This design was run with a modified .lib file in place of the original IHP SG13G2 PDK's. Gate delays, capacitances and power were changed (see the excerpt below), so these are not the results of the original IHP SG13G2. The PDK's .lef, .gds and wire RC files are unchanged.

===== src/rtl/demux1_2_stream.sv =====
// 1-to-2 stream demultiplexer: each output channel has a one-entry holding
// register with valid/ready handshaking and a wrapping count of accepted beats.
module demux1_2_stream #(
  parameter int unsigned DW = 8,
  parameter int unsigned CW = 8
) (
  input  logic          clk,
  input  logic          rst_n,
  input  logic          in_valid,
  output logic          in_ready,
  input  logic [DW-1:0] in_data,
  input  logic          in_sel,
  output logic          y1_valid,
  input  logic          y1_ready,
  output logic [DW-1:0] y1_data,
  output logic          y2_valid,
  input  logic          y2_ready,
  output logic [DW-1:0] y2_data,
  output logic [CW-1:0] y1_count,
  output logic [CW-1:0] y2_count
);

  typedef enum logic {
    EMPTY = 1'b0,
    FULL  = 1'b1
  } ch_state_e;

  ch_state_e     st_q   [2];
  logic [DW-1:0] data_q [2];
  logic [CW-1:0] cnt_q  [2];

  logic [1:0] out_ready;
  logic [1:0] load;
  logic       accept;

  assign out_ready = {y2_ready, y1_ready};

  // Ready depends only on the selected channel's occupancy and consumer ready,
  // never on in_valid, so upstream may legally wait for ready before asserting valid.
  always_comb begin
    in_ready = rst_n & ((st_q[in_sel] == EMPTY) | out_ready[in_sel]);
    accept   = in_valid & in_ready;
    load     = {accept & in_sel, accept & ~in_sel};
  end

  always_ff @(posedge clk) begin
    if (!rst_n) begin
      for (int unsigned i = 0; i < 2; i++) begin
        st_q[i]   <= EMPTY;
        data_q[i] <= '0;
        cnt_q[i]  <= '0;
      end
    end else begin
      for (int unsigned i = 0; i < 2; i++) begin
        unique case (st_q[i])
          EMPTY: begin
            if (load[i]) begin
              st_q[i]   <= FULL;
              data_q[i] <= in_data;
            end
          end
          FULL: begin
            if (load[i]) begin
              data_q[i] <= in_data;
            end else if (out_ready[i]) begin
              st_q[i] <= EMPTY;
            end
          end
          default: st_q[i] <= EMPTY;
        endcase
        if (load[i]) begin
          cnt_q[i] <= cnt_q[i] + 1'b1;
        end
      end
    end
  end

  assign y1_valid = (st_q[0] == FULL);
  assign y2_valid = (st_q[1] == FULL);
  assign y1_data  = data_q[0];
  assign y2_data  = data_q[1];
  assign y1_count = cnt_q[0];
  assign y2_count = cnt_q[1];

endmodule


===== config.mk =====
export PLATFORM = ihp-sg13g2
export DESIGN_NAME = demux1_2_stream
export DESIGN_NICKNAME = d
export VERILOG_FILES = /design/src/rtl/demux1_2_stream.sv
export SDC_FILE = /design/constraint.sdc
export NUM_CORES = 1
export LEC_CHECK = 0
export ABC_AREA = 1
export ABC_CLOCK_PERIOD_IN_PS = 3800
export BUFFER_PORTS_ARGS = -buffer_cell sg13g2_buf_2
export CAP_MARGIN = 25
export CORE_MARGIN = 20
export CORE_UTILIZATION = 57
export DETAILED_ROUTE_END_ITERATION = 10
export LIB_FILES = /design/modified/sg13g2_stdcell_typ_1p20V_25C.lib
export MAX_ROUTING_LAYER = Metal4
export PLACE_DENSITY_LB_ADDON = 0.2
export RECOVER_POWER = 25
export SETUP_SLACK_MARGIN = 0.5
export SYNTH_ARGS = -nofsm -noshare
export SYNTH_HDL_FRONTEND = slang
export SYNTH_SLANG_ARGS = --single-unit
export TNS_END_PERCENT = 50

===== constraint.sdc =====
create_clock -name clk -period 3.8 [get_ports clk]
set_clock_uncertainty 0.2 [all_clocks]
set_input_delay 0.76 -clock clk [delete_from_list [all_inputs] [get_ports clk]]
set_output_delay 0.76 -clock clk [all_outputs]
set_load 0.1 [all_outputs]

===== ihp-sg13g2_excerpts/config.mk =====
# Excerpt of ihp-sg13g2/config.mk
# A value set with ?= is a default, which the design's own settings replace.
export DONT_USE_CELLS += \
sg13g2_lgcp_1 \
sg13g2_sighold \
sg13g2_slgcp_1 \
sg13g2_dfrbp_2
export IO_PLACER_V ?= Metal2
export IO_PLACER_H ?= Metal3
export CORE_MARGIN ?= 17.5
export PLACE_DENSITY ?= 0.65
export MIN_ROUTING_LAYER    ?= Metal2
export MAX_ROUTING_LAYER    ?= Metal5

===== ihp-sg13g2_excerpts/tech.lef =====
# Excerpt of ihp-sg13g2/lef/sg13g2_tech.lef
LAYER Metal2
  TYPE ROUTING ;
  DIRECTION VERTICAL ;
  PITCH 0.48 ;
  WIDTH 0.20 ;
END Metal2
LAYER Metal3
  TYPE ROUTING ;
  DIRECTION HORIZONTAL ;
  PITCH 0.42 ;
  WIDTH 0.20 ;
END Metal3
LAYER Metal4
  TYPE ROUTING ;
  DIRECTION VERTICAL ;
  PITCH 0.48 ;
  WIDTH 0.20 ;
END Metal4
LAYER Metal5
  TYPE ROUTING ;
  DIRECTION HORIZONTAL ;
  PITCH 0.42 ;
  WIDTH 0.20 ;
END Metal5
# Excerpt of ihp-sg13g2/lef/sg13g2_stdcell.lef
SITE CoreSite
  CLASS CORE ;
  SIZE 0.48 BY 3.78 ;
END CoreSite

===== ihp-sg13g2_excerpts/setRC.tcl =====
# Excerpt of ihp-sg13g2/setRC.tcl
# kohm/um and pF/um, for estimates until the routed wires are extracted.
set_layer_rc -layer Metal2 -resistance 2.53519E-03 -capacitance 1.69121E-04
set_layer_rc -layer Metal3 -resistance 1.54329E-03 -capacitance 1.82832E-04
set_layer_rc -layer Metal4 -resistance 6.31424E-04 -capacitance 1.66454E-04
set_layer_rc -layer Metal5 -resistance 6.84051E-04 -capacitance 8.57431E-05
set_wire_rc -signal -resistance 2.07259E-03 -capacitance 1.73072E-04
set_wire_rc -clock -resistance 2.48603E-03 -capacitance 1.44812E-04

===== ihp-sg13g2_excerpts/modified/cells.lib =====
/* modified .lib: these are not the original PDK's values */
/* An excerpt, not the whole library; the values are the modified ones that the flow read. It holds,
   for a selection of cell families, the type with the most instances after synthesis (run 1). Some
   cells of the worst setup path after synthesis (run 1) are included. Some of that path's arcs have
   their delay table, with only the index points near the path's slews and loads. The other tables
   are samples, cut to their first index points. Other cells, attributes and tables are omitted. */
/* /design/modified/sg13g2_stdcell_typ_1p20V_25C.lib (modified) */
library (sg13g2_stdcell_typ_1p20V_25C) {
  delay_model : table_lookup;
  capacitive_load_unit (1,pf);
  leakage_power_unit : "1pW";
  time_unit : "1ns";
  voltage_unit : "1V";
  nom_voltage : 1.2;
  power_lut_template (POWER_7x7ds1) {
    variable_1 : input_transition_time;
    variable_2 : total_output_net_capacitance;
  }
  lu_table_template (TIMING_DELAY_7x7ds1) {
    variable_1 : input_net_transition;
    variable_2 : total_output_net_capacitance;
  }
  power_lut_template (passive_POWER_7x1ds1) {
    variable_1 : input_transition_time;
  }
  cell (sg13g2_a21oi_1) {
    area : 9.072;
    cell_leakage_power : 69.831;
    pin (Y) {
      direction : "output";
      function : "!((A1*A2)+B1)";
      timing () {
        related_pin : "A1";
        timing_sense : negative_unate;
        timing_type : combinational;
        cell_rise (TIMING_DELAY_7x7ds1) {
          index_1 ("0.0186, 0.0966");
          index_2 ("0.001, 0.0234, 0.039");
          values ( \
            "0.0769327, 0.293073, 0.440727", \
            "0.119142, 0.346306, 0.494655" \
          );
        }
      }
    }
    pin (A1) {
      direction : "input";
      capacitance : 0.00295364;
    }
    pin (A2) {
      direction : "input";
      capacitance : 0.0029885;
    }
    pin (B1) {
      direction : "input";
      capacitance : 0.00282072;
    }
  }
  cell (sg13g2_buf_8) {
    area : 23.5872;
    cell_leakage_power : 436.395;
    pin (X) {
      direction : "output";
      function : "A";
      timing () {
        related_pin : "A";
        timing_sense : positive_unate;
        timing_type : combinational;
        cell_rise (TIMING_DELAY_7x7ds1) {
          index_1 ("0.0186, 0.0966");
          index_2 ("0.001, 0.1872, 0.312");
          values ( \
            "0.0899513, 0.207225, 0.277851", \
            "0.150822, 0.269989, 0.340375" \
          );
        }
      }
    }
    pin (A) {
      direction : "input";
      capacitance : 0.00890841;
    }
  }
  cell (sg13g2_dfrbpq_1) {
    area : 48.9888;
    cell_leakage_power : 469.675;
    pin (Q) {
      direction : "output";
      function : "IQ";
      timing () {
        related_pin : "CLK";
        timing_sense : non_unate;
        timing_type : rising_edge;
        cell_rise (TIMING_DELAY_7x7ds1) {
          index_1 ("0.0186, 0.0966");
          index_2 ("0.0648, 0.108");
          values ( \
            "0.629708, 0.853251", \
            "0.700588, 0.924279" \
          );
        }
      }
    }
    pin (CLK) {
      direction : "input";
      capacitance : 0.00193878;
      internal_power () {
        rise_power (passive_POWER_7x1ds1) {
          index_1 ("0.0186, 0.0966");
          values ( \
            "0.0121515, 0.0117266" \
          );
        }
      }
    }
    pin (D) {
      direction : "input";
      capacitance : 0.000993734;
    }
    pin (RESET_B) {
      direction : "input";
      capacitance : 0.00356066;
    }
    ff (IQ,IQN) {
      clear : "RESET_B'";
      clocked_on : "CLK";
      next_state : "D";
    }
  }
  cell (sg13g2_inv_1) {
    area : 5.4432;
    cell_leakage_power : 50.4026;
    pin (Y) {
      direction : "output";
      function : "!(A)";
      timing () {
        related_pin : "A";
        timing_sense : negative_unate;
        timing_type : combinational;
        cell_fall (TIMING_DELAY_7x7ds1) {
          index_1 ("0.0186, 0.0966, 0.174");
          index_2 ("0.039, 0.0648, 0.108");
          values ( \
            "0.131128, 0.201137, 0.318371", \
            "0.191243, 0.262802, 0.380077", \
            "0.241292, 0.319625, 0.440308" \
          );
        }
      }
      internal_power () {
        related_pin : "A";
        rise_power (POWER_7x7ds1) {
          index_1 ("0.0186, 0.0966, 0.174");
          index_2 ("0.001, 0.0234");
          values ( \
            "0.00230792, 0.00296785", \
            "0.00230724, 0.00260049", \
            "0.00258613, 0.00251583" \
          );
        }
      }
    }
    pin (A) {
      direction : "input";
      capacitance : 0.00229396;
    }
  }
  cell (sg13g2_nand2_1) {
    area : 7.2576;
    cell_leakage_power : 43.8726;
    pin (Y) {
      direction : "output";
      function : "!(A*B)";
    }
    pin (A) {
      direction : "input";
      capacitance : 0.00236646;
    }
    pin (B) {
      direction : "input";
      capacitance : 0.00244206;
    }
  }
  cell (sg13g2_nand2_2) {
    area : 10.8864;
    pin (Y) {
      direction : "output";
      function : "!(A*B)";
      timing () {
        related_pin : "A";
        timing_sense : negative_unate;
        timing_type : combinational;
        cell_fall (TIMING_DELAY_7x7ds1) {
          index_1 ("0.0966, 0.174, 0.3294");
          index_2 ("0.001, 0.0468");
          values ( \
            "0.0817559, 0.285407", \
            "0.101572, 0.345816", \
            "0.128244, 0.440861" \
          );
        }
      }
      timing () {
        related_pin : "B";
        timing_sense : negative_unate;
        timing_type : combinational;
        cell_rise (TIMING_DELAY_7x7ds1) {
          index_1 ("0.0186, 0.0966");
          index_2 ("0.001, 0.0468, 0.078");
          values ( \
            "0.0413493, 0.151745, 0.224757", \
            "0.0819381, 0.224287, 0.299527" \
          );
        }
      }
    }
    pin (A) {
      direction : "input";
      capacitance : 0.00458513;
    }
    pin (B) {
      direction : "input";
      capacitance : 0.00468477;
    }
  }
  cell (sg13g2_nor2_1) {
    area : 7.2576;
    cell_leakage_power : 77.1189;
    pin (Y) {
      direction : "output";
      function : "!(A+B)";
      internal_power () {
        related_pin : "B";
        rise_power (POWER_7x7ds1) {
          index_1 ("0.0186, 0.0966, 0.174");
          index_2 ("0.001, 0.0234");
          values ( \
            "0.00270526, 0.00321125", \
            "0.00260423, 0.00290449", \
            "0.00279085, 0.0028777" \
          );
        }
      }
    }
    pin (A) {
      direction : "input";
      capacitance : 0.00291905;
    }
    pin (B) {
      direction : "input";
      capacitance : 0.0028023;
    }
  }
  cell (sg13g2_nor2_2) {
    area : 10.8864;
    pin (Y) {
      direction : "output";
      function : "!(A+B)";
      timing () {
        related_pin : "A";
        timing_sense : negative_unate;
        timing_type : combinational;
        cell_rise (TIMING_DELAY_7x7ds1) {
          index_1 ("0.0966, 0.174");
          index_2 ("0.0234, 0.039, 0.0648");
          values ( \
            "0.164278, 0.219661, 0.309786", \
            "0.192876, 0.25149, 0.343409" \
          );
        }
      }
    }
    pin (A) {
      direction : "input";
      capacitance : 0.00557119;
    }
    pin (B) {
      direction : "input";
      capacitance : 0.00538015;
    }
  }
  cell (sg13g2_tiehi) {
    area : 7.2576;
    cell_leakage_power : 55.1628;
    pin (L_HI) {
      direction : "output";
      function : "1";
    }
  }
  cell (sg13g2_xnor2_1) {
    area : 14.5152;
    cell_leakage_power : 159.709;
    pin (Y) {
      direction : "output";
      function : "!(A^B)";
      timing () {
        related_pin : "A";
        timing_sense : non_unate;
        timing_type : combinational;
        cell_rise (TIMING_DELAY_7x7ds1) {
          index_1 ("0.0186, 0.0966, 0.174");
          index_2 ("0.001, 0.0234, 0.039");
          values ( \
            "0.0625555, 0.214377, 0.317799", \
            "0.0942285, 0.25137, 0.355211", \
            "0.113904, 0.283322, 0.388059" \
          );
        }
      }
    }
    pin (A) {
      direction : "input";
      capacitance : 0.00432878;
    }
    pin (B) {
      direction : "input";
      capacitance : 0.003918;
    }
  }
}

Results with the modified .lib:
### After elaboration in Yosys (flattened, before gate mapping)

Memory sizes are Yosys's and may differ from the RTL's.
Cells that the tools add are included.

* flip-flop bits (word level): 0
* memory bits (writable): 34
* bits of input ports: 14
* word-level logic and storage cells: 64
* memories: 3

Memory list
* cnt_q: words 2, width 8, read ports 2, clocked after memory_dff 0, wr ports 2, line 30 `logic [CW-1:0] cnt_q [2];`
* data_q: words 2, width 8, read ports 2, clocked after memory_dff 0, wr ports 2, line 29 `logic [DW-1:0] data_q [2];`
* st_q: words 2, width 1, read ports 3, clocked after memory_dff 0, wr ports 2, line 28 `ch_state_e st_q [2];`

* add/sub/neg operators: 2
* order comparisons: 1
* muxes and demuxes: 41
* bitwise logic cells: 17

Operator list (count)
* $mux 8: 6
* $mux 1: 35
* $add 8x1->8 const B: 2
* $or 1x1->1: 11
* $and 1x1->1: 4
* $lt 1x2->1 const B: 1
* $not 1->1: 2

### Depth between registers and ports, before layout

Gate-level depths: netlist (run 1).

* depth in word-level cells: 12
* depth in mapped cells: 11

### Worst setup path after synthesis (run 1)

OpenSTA, ideal clock, no wires.

* kind: reg2out
* start point: memory st_q[1] in the netlist's numbering
* end point: output in_ready
* data arrival time: 1.769 ns
* data required time: 2.840 ns
* setup slack: 1.071 ns
* cell stages (with the launch flop): 6
* path buffers: 0
* cells stage by stage: dfrbpq_1 inv_2 nor2_2 nand2_2 nand2_2 inv_1

RTL lines
* from (decl): line 28
* to (decl): line 10 `output logic in_ready,`

### Final worst setup path (run 1)

* start point: input in_sel
* end point: output in_ready

* cells in the longest elaborated chain, start to end: 4

RTL lines
* from (decl): line 12 `input logic in_sel,`
* $mem_v2 2x1 or $mux 1 (tied branches)
* $not 1->1 or $mux 1 (tied branches): line 41 `in_ready = rst_n & ((st_q[in_sel] == EMPTY) | out_ready[in_sel]);`
* $or 1x1->1 (*): line 41
* $and 1x1->1 (*): line 41

Every way passes the cells marked *; elsewhere a longest branch is shown, timed or not. The select of a mux whose other input is x is not followed.

### Cells and area after synthesis (run 1), for the excerpt's cell types

Cells by type
* inv_1: count 50, area 272.2 sq um
* nor2_1: count 44, area 319.3 sq um
* dfrbpq_1: count 34, area 1665.6 sq um
* nand2_1: count 20, area 145.2 sq um
* a21oi_1: count 12, area 108.9 sq um
* xnor2_1: count 9, area 130.6 sq um
* nor2_2: count 6, area 65.3 sq um
* buf_8: count 3, area 70.8 sq um
* nand2_2: count 3, area 32.7 sq um
* tiehi: count 1, area 7.3 sq um
* other types (8): count 52, area 489.9 sq um
* total: count 234, area 3307.6 sq um

### Worst setup path after synthesis (run 1), arc by arc

OpenSTA, ideal clock, no wires.

* kind: reg2out
* clock arrival at the launching flip-flop: 0.0000 ns

Arcs
* dfrbpq_1: pins CLK->Q, edges rise->rise, input transition 0.0000 ns, fanout 3, output load 0.1070 pF, arc delay 0.8312 ns
* inv_2: pins A->Y, edges rise->fall, input transition 0.8197 ns, fanout 2, output load 0.0080 pF, arc delay 0.1349 ns
* nor2_2: pins A->Y, edges fall->rise, input transition 0.1303 ns, fanout 9, output load 0.0275 pF, arc delay 0.1916 ns
* nand2_2: pins A->Y, edges rise->fall, input transition 0.1640 ns, fanout 1, output load 0.0045 pF, arc delay 0.1172 ns
* nand2_2: pins B->Y, edges fall->rise, input transition 0.0849 ns, fanout 4, output load 0.0189 pF, arc delay 0.1296 ns
* inv_1: pins A->Y, edges rise->fall, input transition 0.1047 ns, fanout 1, output load 0.1000 pF, arc delay 0.3646 ns

* data arrival time: 1.7692 ns
* data required time: 2.8400 ns
* setup slack: 1.0708 ns

Results with the modified .lib:
==> results of run 1 <==
==> power by group through the flow <==
stage               combinational, mW  sequential (mW)  clock (mW)
global placement                0.178            0.590           0
finish                          0.178            0.581       0.163
detailed placement              0.181            0.591           0
CTS                             0.181            0.581       0.170
global route                    0.189            0.583       0.186
floorplan                      0.0564            0.681           0
==> worst max path at each step <==
stage,slack (ns),startpoint,to
after floorplan,1.07,st_q[1],in_ready
after global placement,1.12,in_sel,data_q[0][5]
after detailed placement,1.0,in_sel,data_q[0][4]
after CTS,1.18,in_sel,in_ready
after global routing,0.90,in_sel,data_q[1][7]
final,1.11,in_sel,in_ready
==> critical path: stages <==
cell            delay, ns
sg13g2_buf_1         0.17
sg13g2_nor3_1        0.10
sg13g2_nor2_1        0.07
sg13g2_nand2_1       0.19
sg13g2_inv_1         0.08
sg13g2_buf_2         0.36
==> final cells by class <==
type / instances / area [µm²] / area share (%)
multi-input cells: 139 / 1200 / 29.2
inverters: 56 / 323 / 7.87
clock buffers: 9 / 131 / 3.18
repair buffers: 60 / 510 / 12.4
clock inverters: 6 / 32.7 / 0.795
flip-flops and latches: 34 / 1670 / 40.6
tie cells: 34 / 247 / 6.01
==> synthesized netlist by cell type <==
cell type / n
sg13g2_tiehi: 1
sg13g2_nor2_2: 6
sg13g2_dfrbpq_1: 34
sg13g2_inv_1: 50
sg13g2_buf_4: 1
sg13g2_nand2_2: 3
sg13g2_inv_4: 2
sg13g2_nor2_1: 44
sg13g2_a21oi_1: 12
sg13g2_xnor2_1: 9
sg13g2_nor2b_1: 15
sg13g2_a22oi_1: 1
sg13g2_inv_2: 4
sg13g2_buf_8: 3
sg13g2_nor3_1: 26
sg13g2_nor3_2: 2
sg13g2_nand2_1: 20
sg13g2_nand3_1: 1
==> sequential cells by signal, indices dropped and copies added, names as in the netlist <==
signal  count
data_q     16
st_q        2
cnt_q      16
==> through the flow <==
| stage | cells | power [mW] | worst slack [ns] | hold slack (ns) |
|---|---|---|---|---|
| finish | 338 | 0.921 | 1.11 | 0.369 |
| global route | 338 | 0.957 | 0.903 | 0.424 |
| CTS | 338 | 0.932 | 1.18 | 0.377 |
| detailed placement | 323 | 0.771 | 0.999 | 0.345 |
| global placement | 323 | 0.768 | 1.12 | 0.330 |
| floorplan | 267 | 0.737 | 1.07 | 0.768 |
==> cell families after synthesis <==
group,count (synthesis),share of synthesized area [%]
buffers and inverters,60,12.3
XOR/XNOR,9,3.95
AND/OR/NAND/NOR,117,29.5
flip-flops,34,50.4
other,1,0.219
AO/OA/AOI/OAI,13,3.62
==> routing by layer <==
layer | share of wire, % | up-vias | track usage (%)
Metal2 | 55 | 623 | 16.4
Metal3 | 44 | 10 | 9.56
Metal4 | 1.3 | 0 | 0
Metal5 | 0 | - | -
Metal1 | - | 893 | -
==> impl_results.html, run 1 <==
<table>
<tr><th>Metric</th><th>Value</th></tr>
<tr><th colspan="2">Synth</th></tr>
<tr><td>Flip-flop and latch count after synthesis</td><td>34</td></tr>
<tr><td>Instance count of the mapped netlist</td><td>234</td></tr>
<tr><td>Average cell area after synthesis</td><td>14.1 µm²</td></tr>
<tr><td>Sequential share of the synthesized area</td><td>50.4%</td></tr>
<tr><td>Portion of synthesized cell area occupied by the leading cell type</td><td>50.4%</td></tr>
<tr><td>Combined area of all synthesized cells</td><td>3310 µm²</td></tr>
<tr><td>Number of warnings reported in the yosys synthesis log</td><td>1</td></tr>
<tr><td>Post-synth top area cell</td><td>sg13g2_dfrbpq_1</td></tr>
<tr><td>Count of distinct cell types in the synthesized netlist</td><td>18</td></tr>
<tr><td>Synth top area cells</td><td>sg13g2_dfrbpq_1, sg13g2_nor2_1, sg13g2_inv_1</td></tr>
<tr><th colspan="2">Route</th></tr>
<tr><td>Total via count in the routed design</td><td>1526</td></tr>
<tr><td>Total Routed Length</td><td>5830 µm</td></tr>
<tr><td>Routed wl Metal3</td><td>2540 µm</td></tr>
<tr><td>Residual DRC</td><td>0</td></tr>
<tr><td>Routed length on Metal2</td><td>3220 µm</td></tr>
<tr><td>Remaining number of nets flagged by the antenna check after routing</td><td>0</td></tr>
<tr><td>DRC marker count from the first detailed-route iteration</td><td>56</td></tr>
<tr><td>Routed Metal4 length</td><td>74 µm</td></tr>
<tr><td>Average wire per standard cell</td><td>17.2 µm</td></tr>
<tr><td>Router iterations before antenna repair</td><td>4</td></tr>
<tr><td>Number of vias per cell</td><td>4.51</td></tr>
<tr><th colspan="2">Final layout</th></tr>
<tr><td>Share of post-route cells with drive strength above 1</td><td>18.0%</td></tr>
<tr><td>Commonest cells after routing, fill and taps aside</td><td>sg13g2_inv_1, sg13g2_nor2_1, sg13g2_buf_2, sg13g2_dfrbpq_1, sg13g2_tiehi</td></tr>
<tr><td>Final Core Density</td><td>75.4%</td></tr>
<tr><td>Final #Nets</td><td>348</td></tr>
<tr><td>Summed area of non-filler cells in the final layout</td><td>4110 µm²</td></tr>
<tr><td>P&amp;R area growth vs syn</td><td>24.1%</td></tr>
<tr><td>Filler cells</td><td>284</td></tr>
<tr><td>Most common library cell in the layout ignoring fill and taps</td><td>sg13g2_inv_1</td></tr>
<tr><td>Count of antenna diodes in the layout</td><td>0</td></tr>
<tr><th colspan="2">Worst hold path</th></tr>
<tr><td>Worst-case hold path end point</td><td>data_q[1][1]</td></tr>
<tr><td>Path category of the worst min-delay check</td><td>register to register</td></tr>
<tr><td>Startpoint of the most critical hold path</td><td>data_q[1][1]</td></tr>
<tr><td>Hold path cells</td><td>2</td></tr>
<tr><th colspan="2">Timing</th></tr>
<tr><td>Max-slew violation count</td><td>0</td></tr>
<tr><td>Pins over their fanout limit</td><td>0</td></tr>
<tr><td>Setup_tns</td><td>0 ns</td></tr>
<tr><td>Share of the cycle needed by the critical path after routing</td><td>70.8%</td></tr>
<tr><td>Max Clock Freq</td><td>372 MHz</td></tr>
<tr><td>Count of endpoints failing hold in the final timing report</td><td>0</td></tr>
<tr><td>Normalized max-slew margin</td><td>72.8%</td></tr>
<tr><td>Post-route minimum period</td><td>2.69 ns</td></tr>
<tr><td>Setup repair after global routing missed its margin</td><td>false</td></tr>
<tr><td>Worst slew pin tran</td><td>0.681 ns</td></tr>
<tr><td>Setup violation total in the final timing report</td><td>0</td></tr>
<tr><th colspan="2">Critical path</th></tr>
<tr><td>Type of element capturing the critical path</td><td>primary output</td></tr>
<tr><td>WP data required</td><td>2.84 ns</td></tr>
<tr><td>FF-to-FF End</td><td>data_q[0][1]</td></tr>
<tr><td>Startpoint type of the worst setup path</td><td>input port</td></tr>
<tr><td>Critical Setup Path Class</td><td>input port to primary output</td></tr>
<tr><td>Worst reg2reg startpoint</td><td>st_q[0]</td></tr>
<tr><td>Setup slack of the most critical reg-to-reg path</td><td>1.26 ns</td></tr>
<tr><td>CP arrival</td><td>1.73 ns</td></tr>
<tr><td>Depth of the worst register-to-register path</td><td>12</td></tr>
<tr><td>Maximum net fanout on the critical path</td><td>4</td></tr>
<tr><th colspan="2">Power and ir drop</th></tr>
<tr><td>Switching power total</td><td>0.217 mW</td></tr>
<tr><td>Leakage power of the design</td><td>85.7 nW</td></tr>
<tr><td>Proportion of total power due to net switching</td><td>23.6%</td></tr>
<tr><td>Internal power of the cells</td><td>0.704 mW</td></tr>
<tr><td>Clock group share of total power</td><td>17.7%</td></tr>
<tr><td>Relative contribution of combinational cells to total power</td><td>19.3%</td></tr>
<tr><td>Register share of total power</td><td>63.0%</td></tr>
<tr><td>Pwr per Cell Area</td><td>224 nW/µm²</td></tr>
<tr><td>Worst VDD drop</td><td>4080 µV</td></tr>
<tr><th colspan="2">Status</th></tr>
<tr><td>Result of the run</td><td>finished, final reports clean</td></tr>
<tr><th colspan="2">Global routing</th></tr>
<tr><td>Maximum number of pins on one net before global-route repair</td><td>9</td></tr>
<tr><td>Gr ovfl total</td><td>0</td></tr>
<tr><td>Vias in the first global route</td><td>1506</td></tr>
<tr><td>Wire length of the first global-routing pass</td><td>9270 µm</td></tr>
<tr><td>Initial antenna violation count</td><td>0</td></tr>
<tr><td>Gr usage total</td><td>8.75%</td></tr>
<tr><th colspan="2">Floorplan</th></tr>
<tr><td>DIE HEIGHT</td><td>116 µm</td></tr>
<tr><td>Area inside the core boundary</td><td>5450 µm²</td></tr>
<tr><td>Starting density of the core</td><td>60.7%</td></tr>
<tr><td>Number of well taps</td><td>0</td></tr>
<tr><td>Area of the die</td><td>13500 µm²</td></tr>
<tr><td>Number of primary I/O pins</td><td>49</td></tr>
<tr><td>Width of the die</td><td>116 µm</td></tr>
<tr><td>Total number of placement rows</td><td>19</td></tr>
<tr><th colspan="2">Clocking</th></tr>
<tr><td>CTS clock-pin slew for the worst setup and hold paths</td><td>0.06 ns</td></tr>
<tr><td>CTS tree</td><td>built</td></tr>
<tr><td>Buffer depth of the longest clock path</td><td>2</td></tr>
<tr><td>Root Driver</td><td>sg13g2_buf_4</td></tr>
<tr><td>Deepest level of the CTS H-tree</td><td>3</td></tr>
<tr><td>Clock sink count</td><td>34</td></tr>
<tr><td>Cells resized by post-CTS repair</td><td>0</td></tr>
<tr><td>Clock network latency to the later pin of the worst-skew pair</td><td>0.38 ns</td></tr>
<tr><td>Number of buffers inserted by post-CTS setup repair</td><td>0</td></tr>
<tr><td>Number of buffers created by CTS</td><td>9</td></tr>
<tr><td>Count of hold-fix buffers inserted at cts</td><td>0</td></tr>
<tr><th colspan="2">Placed design</th></tr>
<tr><td>Placed wire-length estimate after detailed placement</td><td>4850 µm</td></tr>
<tr><td>Buffers added on ports</td><td>48</td></tr>
<tr><td>Placement Cell Area</td><td>3980 µm²</td></tr>
<tr><td>Global placer's final weighted congestion</td><td>0.664</td></tr>
<tr><th colspan="2">Flow run</th></tr>
<tr><td>Count of max-cap constraint violations</td><td>0</td></tr>
</table>
Note: power is estimated with default switching activity, not from simulation.
==> run 2, diff against run 1 <==
--- a/config.mk
+++ b/config.mk
@@ -6,11 +6,11 @@
 export NUM_CORES = 1
 export LEC_CHECK = 0
 export ABC_AREA = 1
-export ABC_CLOCK_PERIOD_IN_PS = 3800
+export ABC_CLOCK_PERIOD_IN_PS = 2800
 export BUFFER_PORTS_ARGS = -buffer_cell sg13g2_buf_2
 export CAP_MARGIN = 25
 export CORE_MARGIN = 20
-export CORE_UTILIZATION = 57
+export CORE_UTILIZATION = 54
 export DETAILED_ROUTE_END_ITERATION = 10
 export LIB_FILES = /design/modified/sg13g2_stdcell_typ_1p20V_25C.lib
 export MAX_ROUTING_LAYER = Metal4
==> constraint.sdc (replaced) <==
create_clock -name clk -period 2.8 [get_ports clk]
set_clock_uncertainty 0.2 [all_clocks]
set_input_delay 0.56 -clock clk [delete_from_list [all_inputs] [get_ports clk]]
set_output_delay 0.56 -clock clk [all_outputs]
set_load 0.1 [all_outputs]
Results with the modified .lib:
==> run 2 against run 1 <==
  * Hold slack got worse by 0.0048 ns
  * Register-to-register slack got worse by 0.65 ns
  * Utilization fell by 1.3 points
==> impl_results.html, run 2 (synthesis results as in run 1) <==
<table>
<tr><th>Metric</th><th>Value</th></tr>
<tr><th colspan="2">Clocking</th></tr>
<tr><td>CTS tree</td><td>built</td></tr>
<tr><td>CTS clock-pin slew for the worst setup and hold paths</td><td>0.06 ns</td></tr>
<tr><td>Root Driver</td><td>sg13g2_buf_4</td></tr>
<tr><td>Deepest level of the CTS H-tree</td><td>3</td></tr>
<tr><td>Clock network latency to the later pin of the worst-skew pair</td><td>0.38 ns</td></tr>
<tr><td>Count of hold-fix buffers inserted at cts</td><td>0</td></tr>
<tr><td>Buffer depth of the longest clock path</td><td>2</td></tr>
<tr><td>Number of buffers created by CTS</td><td>9</td></tr>
<tr><td>Clock sink count</td><td>34</td></tr>
<tr><th colspan="2">Critical path</th></tr>
<tr><td>Most common cell on crit path</td><td>sg13g2_nor2_1</td></tr>
<tr><td>WP data required</td><td>2.77 ns</td></tr>
<tr><td>CP peak stage delay</td><td>0.39 ns</td></tr>
<tr><td>Critical Setup Path Class</td><td>register to register</td></tr>
<tr><td>Total buffers and inverters traversed by the critical path</td><td>3</td></tr>
<tr><td>Critical path cell sequence</td><td>inv_1 -&gt; nor3_1 -&gt; nor2_1 -&gt; nand2_2 -&gt; nor2_1 -&gt; buf_1 -&gt; nand2_1 -&gt; nor3_1 -&gt; nor2_1 -&gt; inv_1</td></tr>
<tr><td>Crit path max-delay cell type</td><td>sg13g2_dfrbpq_2</td></tr>
<tr><td>Type of element capturing the critical path</td><td>register</td></tr>
<tr><td>CP arrival</td><td>2.16 ns</td></tr>
<tr><td>Maximum net fanout on the critical path</td><td>7</td></tr>
<tr><td>Startpoint type of the worst setup path</td><td>register</td></tr>
<tr><td>Family with the most delay on the worst path</td><td>simple AND/OR/NAND/NOR gates</td></tr>
<tr><th colspan="2">Global routing</th></tr>
<tr><td>Vias in the first global route</td><td>1633</td></tr>
<tr><td>Maximum number of pins on one net before global-route repair</td><td>9</td></tr>
<tr><td>Initial antenna violation count</td><td>0</td></tr>
<tr><td>Gr ovfl total</td><td>0</td></tr>
<tr><td>Gr usage total</td><td>8.62%</td></tr>
<tr><td>Wire length of the first global-routing pass</td><td>9510 µm</td></tr>
<tr><th colspan="2">Floorplan</th></tr>
<tr><td>DIE HEIGHT</td><td>118 µm</td></tr>
<tr><td>Number of primary I/O pins</td><td>49</td></tr>
<tr><td>Starting density of the core</td><td>59.2%</td></tr>
<tr><td>Width of the die</td><td>118 µm</td></tr>
<tr><td>Total number of placement rows</td><td>19</td></tr>
<tr><td>Number of well taps</td><td>0</td></tr>
<tr><td>Area of the die</td><td>14000 µm²</td></tr>
<tr><td>Area inside the core boundary</td><td>5580 µm²</td></tr>
<tr><th colspan="2">Final layout</th></tr>
<tr><td>Most common library cell in the layout ignoring fill and taps</td><td>sg13g2_inv_1</td></tr>
<tr><td>Commonest cells after routing, fill and taps aside</td><td>sg13g2_inv_1, sg13g2_nor2_1, sg13g2_tiehi, sg13g2_buf_2</td></tr>
<tr><td>Count of antenna diodes in the layout</td><td>0</td></tr>
<tr><td>Summed area of non-filler cells in the final layout</td><td>4140 µm²</td></tr>
<tr><td>Share of post-route cells with drive strength above 1</td><td>19.3%</td></tr>
<tr><td>Final Core Density</td><td>74.1%</td></tr>
<tr><td>P&amp;R area growth vs syn</td><td>25.1%</td></tr>
<tr><td>Final #Nets</td><td>347</td></tr>
<tr><td>Registers with the highest flip-flop counts</td><td>cnt_q: 16 flops, data_q: 16 flops, st_q: 2 flops</td></tr>
<tr><th colspan="2">Route</th></tr>
<tr><td>Number of vias per cell</td><td>4.49</td></tr>
<tr><td>Residual DRC</td><td>0</td></tr>
<tr><td>Router iterations before antenna repair</td><td>4</td></tr>
<tr><td>Total via count in the routed design</td><td>1512</td></tr>
<tr><td>DRC marker count from the first detailed-route iteration</td><td>33</td></tr>
<tr><td>Remaining number of nets flagged by the antenna check after routing</td><td>0</td></tr>
<tr><td>Average wire per standard cell</td><td>17.7 µm</td></tr>
<tr><td>Total Routed Length</td><td>5950 µm</td></tr>
<tr><th colspan="2">Worst hold path</th></tr>
<tr><td>Path category of the worst min-delay check</td><td>input port to register</td></tr>
<tr><th colspan="2">Power and ir drop</th></tr>
<tr><td>Pwr per Cell Area</td><td>304 nW/µm²</td></tr>
<tr><td>Leakage power of the design</td><td>93.2 nW</td></tr>
<tr><td>Worst VDD drop</td><td>2000 µV</td></tr>
<tr><th colspan="2">Timing</th></tr>
<tr><td>Max-slew violation count</td><td>0</td></tr>
<tr><td>Setup violation total in the final timing report</td><td>0</td></tr>
<tr><td>Post-route minimum period</td><td>2.19 ns</td></tr>
<tr><td>Final setup margin</td><td>0.607 ns</td></tr>
<tr><td>Share of the cycle needed by the critical path after routing</td><td>78.3%</td></tr>
<tr><td>Setup repair after global routing missed its margin</td><td>true</td></tr>
<tr><td>Count of endpoints failing hold in the final timing report</td><td>0</td></tr>
<tr><td>Normalized max-slew margin</td><td>72.1%</td></tr>
<tr><td>Setup_tns</td><td>0 ns</td></tr>
<tr><td>Pins over their fanout limit</td><td>0</td></tr>
<tr><td>Worst slew pin tran</td><td>0.700 ns</td></tr>
<tr><td>Max Clock Freq</td><td>456 MHz</td></tr>
<tr><th colspan="2">Placed design</th></tr>
<tr><td>Placement Cell Area</td><td>3980 µm²</td></tr>
<tr><td>DP Worst Slack</td><td>0.339 ns</td></tr>
<tr><td>Buffers added on ports</td><td>48</td></tr>
<tr><td>Global placer's final weighted congestion</td><td>0.682</td></tr>
<tr><td>Placed wire-length estimate after detailed placement</td><td>4910 µm</td></tr>
<tr><th colspan="2">Flow run</th></tr>
<tr><td>Count of max-cap constraint violations</td><td>0</td></tr>
<tr><th colspan="2">Status</th></tr>
<tr><td>Result of the run</td><td>finished, final reports clean</td></tr>
</table>
run 2: cell types whose count changed in the layout (fill, tap and decap cells not counted), sizes merged:
cell / change
buf: -1
run 2: cell type report:
cell class / instances / area, µm²
Clock inverter: 6 / 32.7
Inverter: 56 / 323
Tie cell: 34 / 247
Timing Repair Buffer: 59 / 510
Fill cell: 289 / 1450
Clock buffer: 9 / 131
Multi-Input combinational cell: 139 / 1220
Sequential cell: 34 / 1680
run 2: worst paths after layout:
path	from	to	slack, ns	cells after the start
worst max-delay path	st_q[0]	data_q[0][4]	0.61	10
worst min-delay path	rst_n	st_q[1]	0.36	3
worst max register to register	st_q[0]	data_q[0][4]	0.61	10
worst min register to register	cnt_q[0][14]	cnt_q[0][14]	0.37	2
run 2: worst min-delay path, cell delays in order:
cell and delay (ns):
sg13g2_buf_2 0.11, sg13g2_nand2_1 0.10, sg13g2_a22oi_1 0.10
run 2: timing repair:
action,CTS,global route
resized for setup,1,3
pin swaps,0,1
setup buffers,0,1
setup endpoints to repair,1,8
run 2: through the flow:
stage,instances,hold WS (ns),power [mW]
finish,337,0.365,1.26
global route,337,0.343,1.30
CTS,336,0.345,1.27
detailed placement,321,0.342,1.05
global placement,321,0.327,1.05
floorplan,267,0.568,1.00
run 2: metal layers:
| layer | up-vias | track usage [%] | wire [µm] |
|---|---|---|---|
| Metal5 | - | - | 0 |
| Metal1 | 889 | - | - |
| Metal4 | 0 | 0 | 28 |
| Metal2 | 615 | 15.9 | 3330 |
| Metal3 | 8 | 9.64 | 2600 |
run 2: power breakdown:
part,internal [mW],switching (mW)
Clock,0.126,0.0957
Sequential,0.777,0.0169
Combinational,0.0561,0.186
Total,0.959,0.299
==> run 3, diff against run 2 <==
--- a/config.mk
+++ b/config.mk
@@ -6,11 +6,11 @@
 export NUM_CORES = 1
 export LEC_CHECK = 0
 export ABC_AREA = 1
-export ABC_CLOCK_PERIOD_IN_PS = 2800
+export ABC_CLOCK_PERIOD_IN_PS = 1950
 export BUFFER_PORTS_ARGS = -buffer_cell sg13g2_buf_2
 export CAP_MARGIN = 25
 export CORE_MARGIN = 20
-export CORE_UTILIZATION = 54
+export CORE_UTILIZATION = 49
 export DETAILED_ROUTE_END_ITERATION = 10
 export LIB_FILES = /design/modified/sg13g2_stdcell_typ_1p20V_25C.lib
 export MAX_ROUTING_LAYER = Metal4
==> constraint.sdc (replaced) <==
create_clock -name clk -period 1.95 [get_ports clk]
set_clock_uncertainty 0.2 [all_clocks]
set_input_delay 0.39 -clock clk [delete_from_list [all_inputs] [get_ports clk]]
set_output_delay 0.39 -clock clk [all_outputs]
set_load 0.1 [all_outputs]
Results with the modified .lib:
==> run 3 against run 2 <==
  * The run now ends with negative setup slack unresolved
  * Sequential power up 47%
  * Final cell count up 10%
  * Final area up 35%
  * Flip-flop and latch count unchanged
  * Clock power up 54%
  * Die area up 6.7%
  * Worst setup slack worse by 0.87 ns
  * Global-route usage up 1.2 points
  * Total power up 62%
  * Sequential share of layout area down 9.7 points
  * Critical endpoint is now data_q[0][7]
  * Highest routed layer unchanged
==> impl_results.html, run 3 (synthesis results as in run 1) <==
<table>
<tr><th>Metric</th><th>Value</th></tr>
<tr><th colspan="2">Status</th></tr>
<tr><td>Result of the run</td><td>finished, violations left</td></tr>
<tr><td>Failing checks</td><td>negative setup slack</td></tr>
<tr><th colspan="2">Power and ir drop</th></tr>
<tr><td>Leakage power of the design</td><td>97.8 nW</td></tr>
<tr><td>Relative contribution of combinational cells to total power</td><td>26.2%</td></tr>
<tr><td>Pwr per Cell Area</td><td>366 nW/µm²</td></tr>
<tr><td>Internal power of the cells</td><td>1.53 mW</td></tr>
<tr><td>Total Power Consumption</td><td>2.04 mW</td></tr>
<tr><td>Register share of total power</td><td>57.1%</td></tr>
<tr><td>Switching power total</td><td>0.514 mW</td></tr>
<tr><td>Proportion of total power due to net switching</td><td>25.2%</td></tr>
<tr><td>Clock group share of total power</td><td>16.8%</td></tr>
<tr><td>Worst VDD drop</td><td>3210 µV</td></tr>
<tr><th colspan="2">Worst hold path</th></tr>
<tr><td>Path category of the worst min-delay check</td><td>input port to register</td></tr>
<tr><td>Worst-case hold path end point</td><td>data_q[1][6]</td></tr>
<tr><td>Hold path cells</td><td>5</td></tr>
<tr><td>Startpoint of the most critical hold path</td><td>in_data[6]</td></tr>
<tr><th colspan="2">Clocking</th></tr>
<tr><td>Buffer depth of the longest clock path</td><td>2</td></tr>
<tr><td>CTS clock-pin slew for the worst setup and hold paths</td><td>0.07 ns</td></tr>
<tr><td>CTS tree</td><td>built</td></tr>
<tr><td>Deepest level of the CTS H-tree</td><td>3</td></tr>
<tr><td>Number of buffers created by CTS</td><td>9</td></tr>
<tr><td>Clock sink count</td><td>34</td></tr>
<tr><td>Root Driver</td><td>sg13g2_buf_4</td></tr>
<tr><td>Clock network latency to the later pin of the worst-skew pair</td><td>0.39 ns</td></tr>
<tr><th colspan="2">Timing</th></tr>
<tr><td>Post-route minimum period</td><td>2.21 ns</td></tr>
<tr><td>Final setup margin</td><td>-0.262 ns</td></tr>
<tr><td>Normalized max-slew margin</td><td>86.2%</td></tr>
<tr><td>Max Clock Freq</td><td>452 MHz</td></tr>
<tr><td>Share of the cycle needed by the critical path after routing</td><td>113%</td></tr>
<tr><td>Hold_ws</td><td>0.177 ns</td></tr>
<tr><td>Setup_tns</td><td>-3.92 ns</td></tr>
<tr><td>Setup violation total in the final timing report</td><td>33</td></tr>
<tr><td>Worst slew pin tran</td><td>0.347 ns</td></tr>
<tr><td>Setup repair after global routing missed its margin</td><td>true</td></tr>
<tr><td>Max-slew violation count</td><td>0</td></tr>
<tr><td>Pins over their fanout limit</td><td>0</td></tr>
<tr><td>Count of endpoints failing hold in the final timing report</td><td>0</td></tr>
<tr><th colspan="2">Floorplan</th></tr>
<tr><td>Total number of placement rows</td><td>21</td></tr>
<tr><td>Number of well taps</td><td>0</td></tr>
<tr><td>Area of the die</td><td>14900 µm²</td></tr>
<tr><td>Starting density of the core</td><td>51.1%</td></tr>
<tr><td>DIE HEIGHT</td><td>122 µm</td></tr>
<tr><td>Area inside the core boundary</td><td>6480 µm²</td></tr>
<tr><td>Width of the die</td><td>122 µm</td></tr>
<tr><td>Number of primary I/O pins</td><td>49</td></tr>
<tr><th colspan="2">Global routing</th></tr>
<tr><td>Gr ovfl total</td><td>0</td></tr>
<tr><td>Maximum number of pins on one net before global-route repair</td><td>9</td></tr>
<tr><td>Initial antenna violation count</td><td>0</td></tr>
<tr><td>Wire length of the first global-routing pass</td><td>11400 µm</td></tr>
<tr><td>Vias in the first global route</td><td>1817</td></tr>
<tr><td>Gr usage total</td><td>9.86%</td></tr>
<tr><th colspan="2">Critical path</th></tr>
<tr><td>Depth of the worst register-to-register path</td><td>12</td></tr>
<tr><td>FF-to-FF End</td><td>data_q[0][7]</td></tr>
<tr><td>Startpoint type of the worst setup path</td><td>register</td></tr>
<tr><td>WP data required</td><td>1.93 ns</td></tr>
<tr><td>Critical Setup Path Class</td><td>register to register</td></tr>
<tr><td>Worst reg2reg startpoint</td><td>st_q[1]</td></tr>
<tr><td>Setup slack of the most critical reg-to-reg path</td><td>-0.26 ns</td></tr>
<tr><td>Type of element capturing the critical path</td><td>register</td></tr>
<tr><td>CP arrival</td><td>2.19 ns</td></tr>
<tr><td>Maximum net fanout on the critical path</td><td>7</td></tr>
<tr><th colspan="2">Route</th></tr>
<tr><td>Remaining number of nets flagged by the antenna check after routing</td><td>0</td></tr>
<tr><td>Routed length on Metal2</td><td>4750 µm</td></tr>
<tr><td>Router iterations before antenna repair</td><td>4</td></tr>
<tr><td>Average wire per standard cell</td><td>22.1 µm</td></tr>
<tr><td>Number of vias per cell</td><td>4.89</td></tr>
<tr><td>Total Routed Length</td><td>8200 µm</td></tr>
<tr><td>Residual DRC</td><td>0</td></tr>
<tr><td>DRC marker count from the first detailed-route iteration</td><td>87</td></tr>
<tr><td>Routed wl Metal3</td><td>3170 µm</td></tr>
<tr><td>Routed Metal4 length</td><td>277 µm</td></tr>
<tr><td>Total via count in the routed design</td><td>1813</td></tr>
<tr><th colspan="2">Final layout</th></tr>
<tr><td>Area occupied by multi-input gates</td><td>1520 µm²</td></tr>
<tr><td>Area occupied by registers</td><td>1720 µm²</td></tr>
<tr><td>Final #Nets</td><td>380</td></tr>
<tr><td>Filler cells</td><td>208</td></tr>
<tr><td>Commonest cells after routing, fill and taps aside</td><td>sg13g2_inv_1, sg13g2_tiehi, sg13g2_dfrbpq_2, sg13g2_buf_2</td></tr>
<tr><td>Summed area of non-filler cells in the final layout</td><td>5580 µm²</td></tr>
<tr><td>P&amp;R area growth vs syn</td><td>68.7%</td></tr>
<tr><td>Registers with the highest flip-flop counts</td><td>cnt_q: 16 flops, data_q: 16 flops, st_q: 2 flops</td></tr>
<tr><td>Count of antenna diodes in the layout</td><td>0</td></tr>
<tr><td>Share of post-route cells with drive strength above 1</td><td>56.3%</td></tr>
<tr><td>Most common library cell in the layout ignoring fill and taps</td><td>sg13g2_inv_1</td></tr>
<tr><th colspan="2">Flow run</th></tr>
<tr><td>Count of max-cap constraint violations</td><td>0</td></tr>
<tr><th colspan="2">Placed design</th></tr>
<tr><td>Placed wire-length estimate after detailed placement</td><td>4880 µm</td></tr>
<tr><td>Global placer's final weighted congestion</td><td>0.634</td></tr>
<tr><td>Buffers added on ports</td><td>48</td></tr>
<tr><td>Placement Cell Area</td><td>4180 µm²</td></tr>
</table>
==> run 3: worst max path at each step <==
stage          startpoint           end  cells past startpoint  slack, ns
3_5_place_dp       in_sel  cnt_q[0][12]                     12      -0.11
6_report          st_q[1]  data_q[0][7]                     12      -0.26
3_3_place_gp       in_sel  data_q[0][5]                     10      -0.04
5_1_grt           st_q[1]  data_q[0][7]                     12      -0.33
2_1_floorplan     st_q[1]  cnt_q[0][13]                     11      -0.28
4_1_cts           st_q[1]  data_q[0][5]                     12      -0.01
==> run 3: power by group through the flow <==
| stage | Combinational (mW) | Sequential (mW) | Clock (mW) |
|---|---|---|---|
| floorplan | 0.110 | 1.34 | 0 |
| global placement | 0.369 | 1.16 | 0 |
| detailed placement | 0.374 | 1.16 | 0 |
| CTS | 0.496 | 1.16 | 0.348 |
| global route | 0.557 | 1.17 | 0.376 |
| finish | 0.534 | 1.17 | 0.342 |
==> run 3: metal layers <==
metal	vias to the layer above	GRT usage, %	part of all wire (%)
Metal5	-	-	0
Metal2	806	19.3	58
Metal1	959	-	-
Metal4	0	0	3.4
Metal3	48	10.2	39
==> run 3: timing repair <==
action,CTS,global route
pin swaps,23,17
gates resized for setup,145,53
hold buffers,0,0
cloned,0,0
setup buffers,11,8
endpoints found under the setup margin,69,69
==> run 3: per-stage QoR <==
step	cells	utilization, %	worst slack (ns)
detailed placement	336	64.5	-0.112
finish	371	86.2	-0.262
global route	371	86.2	-0.328
global placement	336	64.5	-0.0358
floorplan	267	-	-0.278
CTS	363	82.3	-0.0142
==> run 3: critical path, cell delays in order, from the launching register on <==
cell	delay [ns]
sg13g2_dfrbpq_2	0.39
sg13g2_inv_2	0.06
sg13g2_nor2_2	0.09
sg13g2_nand2_2	0.13
sg13g2_nand2_2	0.13
sg13g2_buf_1	0.18
sg13g2_nor3_2	0.06
sg13g2_nor2_2	0.20
sg13g2_inv_4	0.14
sg13g2_buf_1	0.17
sg13g2_nor2b_1	0.13
sg13g2_nor2_1	0.08
sg13g2_inv_1	0.05
==> run 3: cell type report <==
cell class | instances | area share [%]
Clock buffer | 9 | 2.34
Clock inverter | 7 | 0.683
Inverter | 56 | 6.37
Multi-Input combinational cell | 139 | 27.2
Sequential cell | 34 | 30.9
Tie cell | 34 | 4.42
Timing Repair Buffer | 92 | 28.1
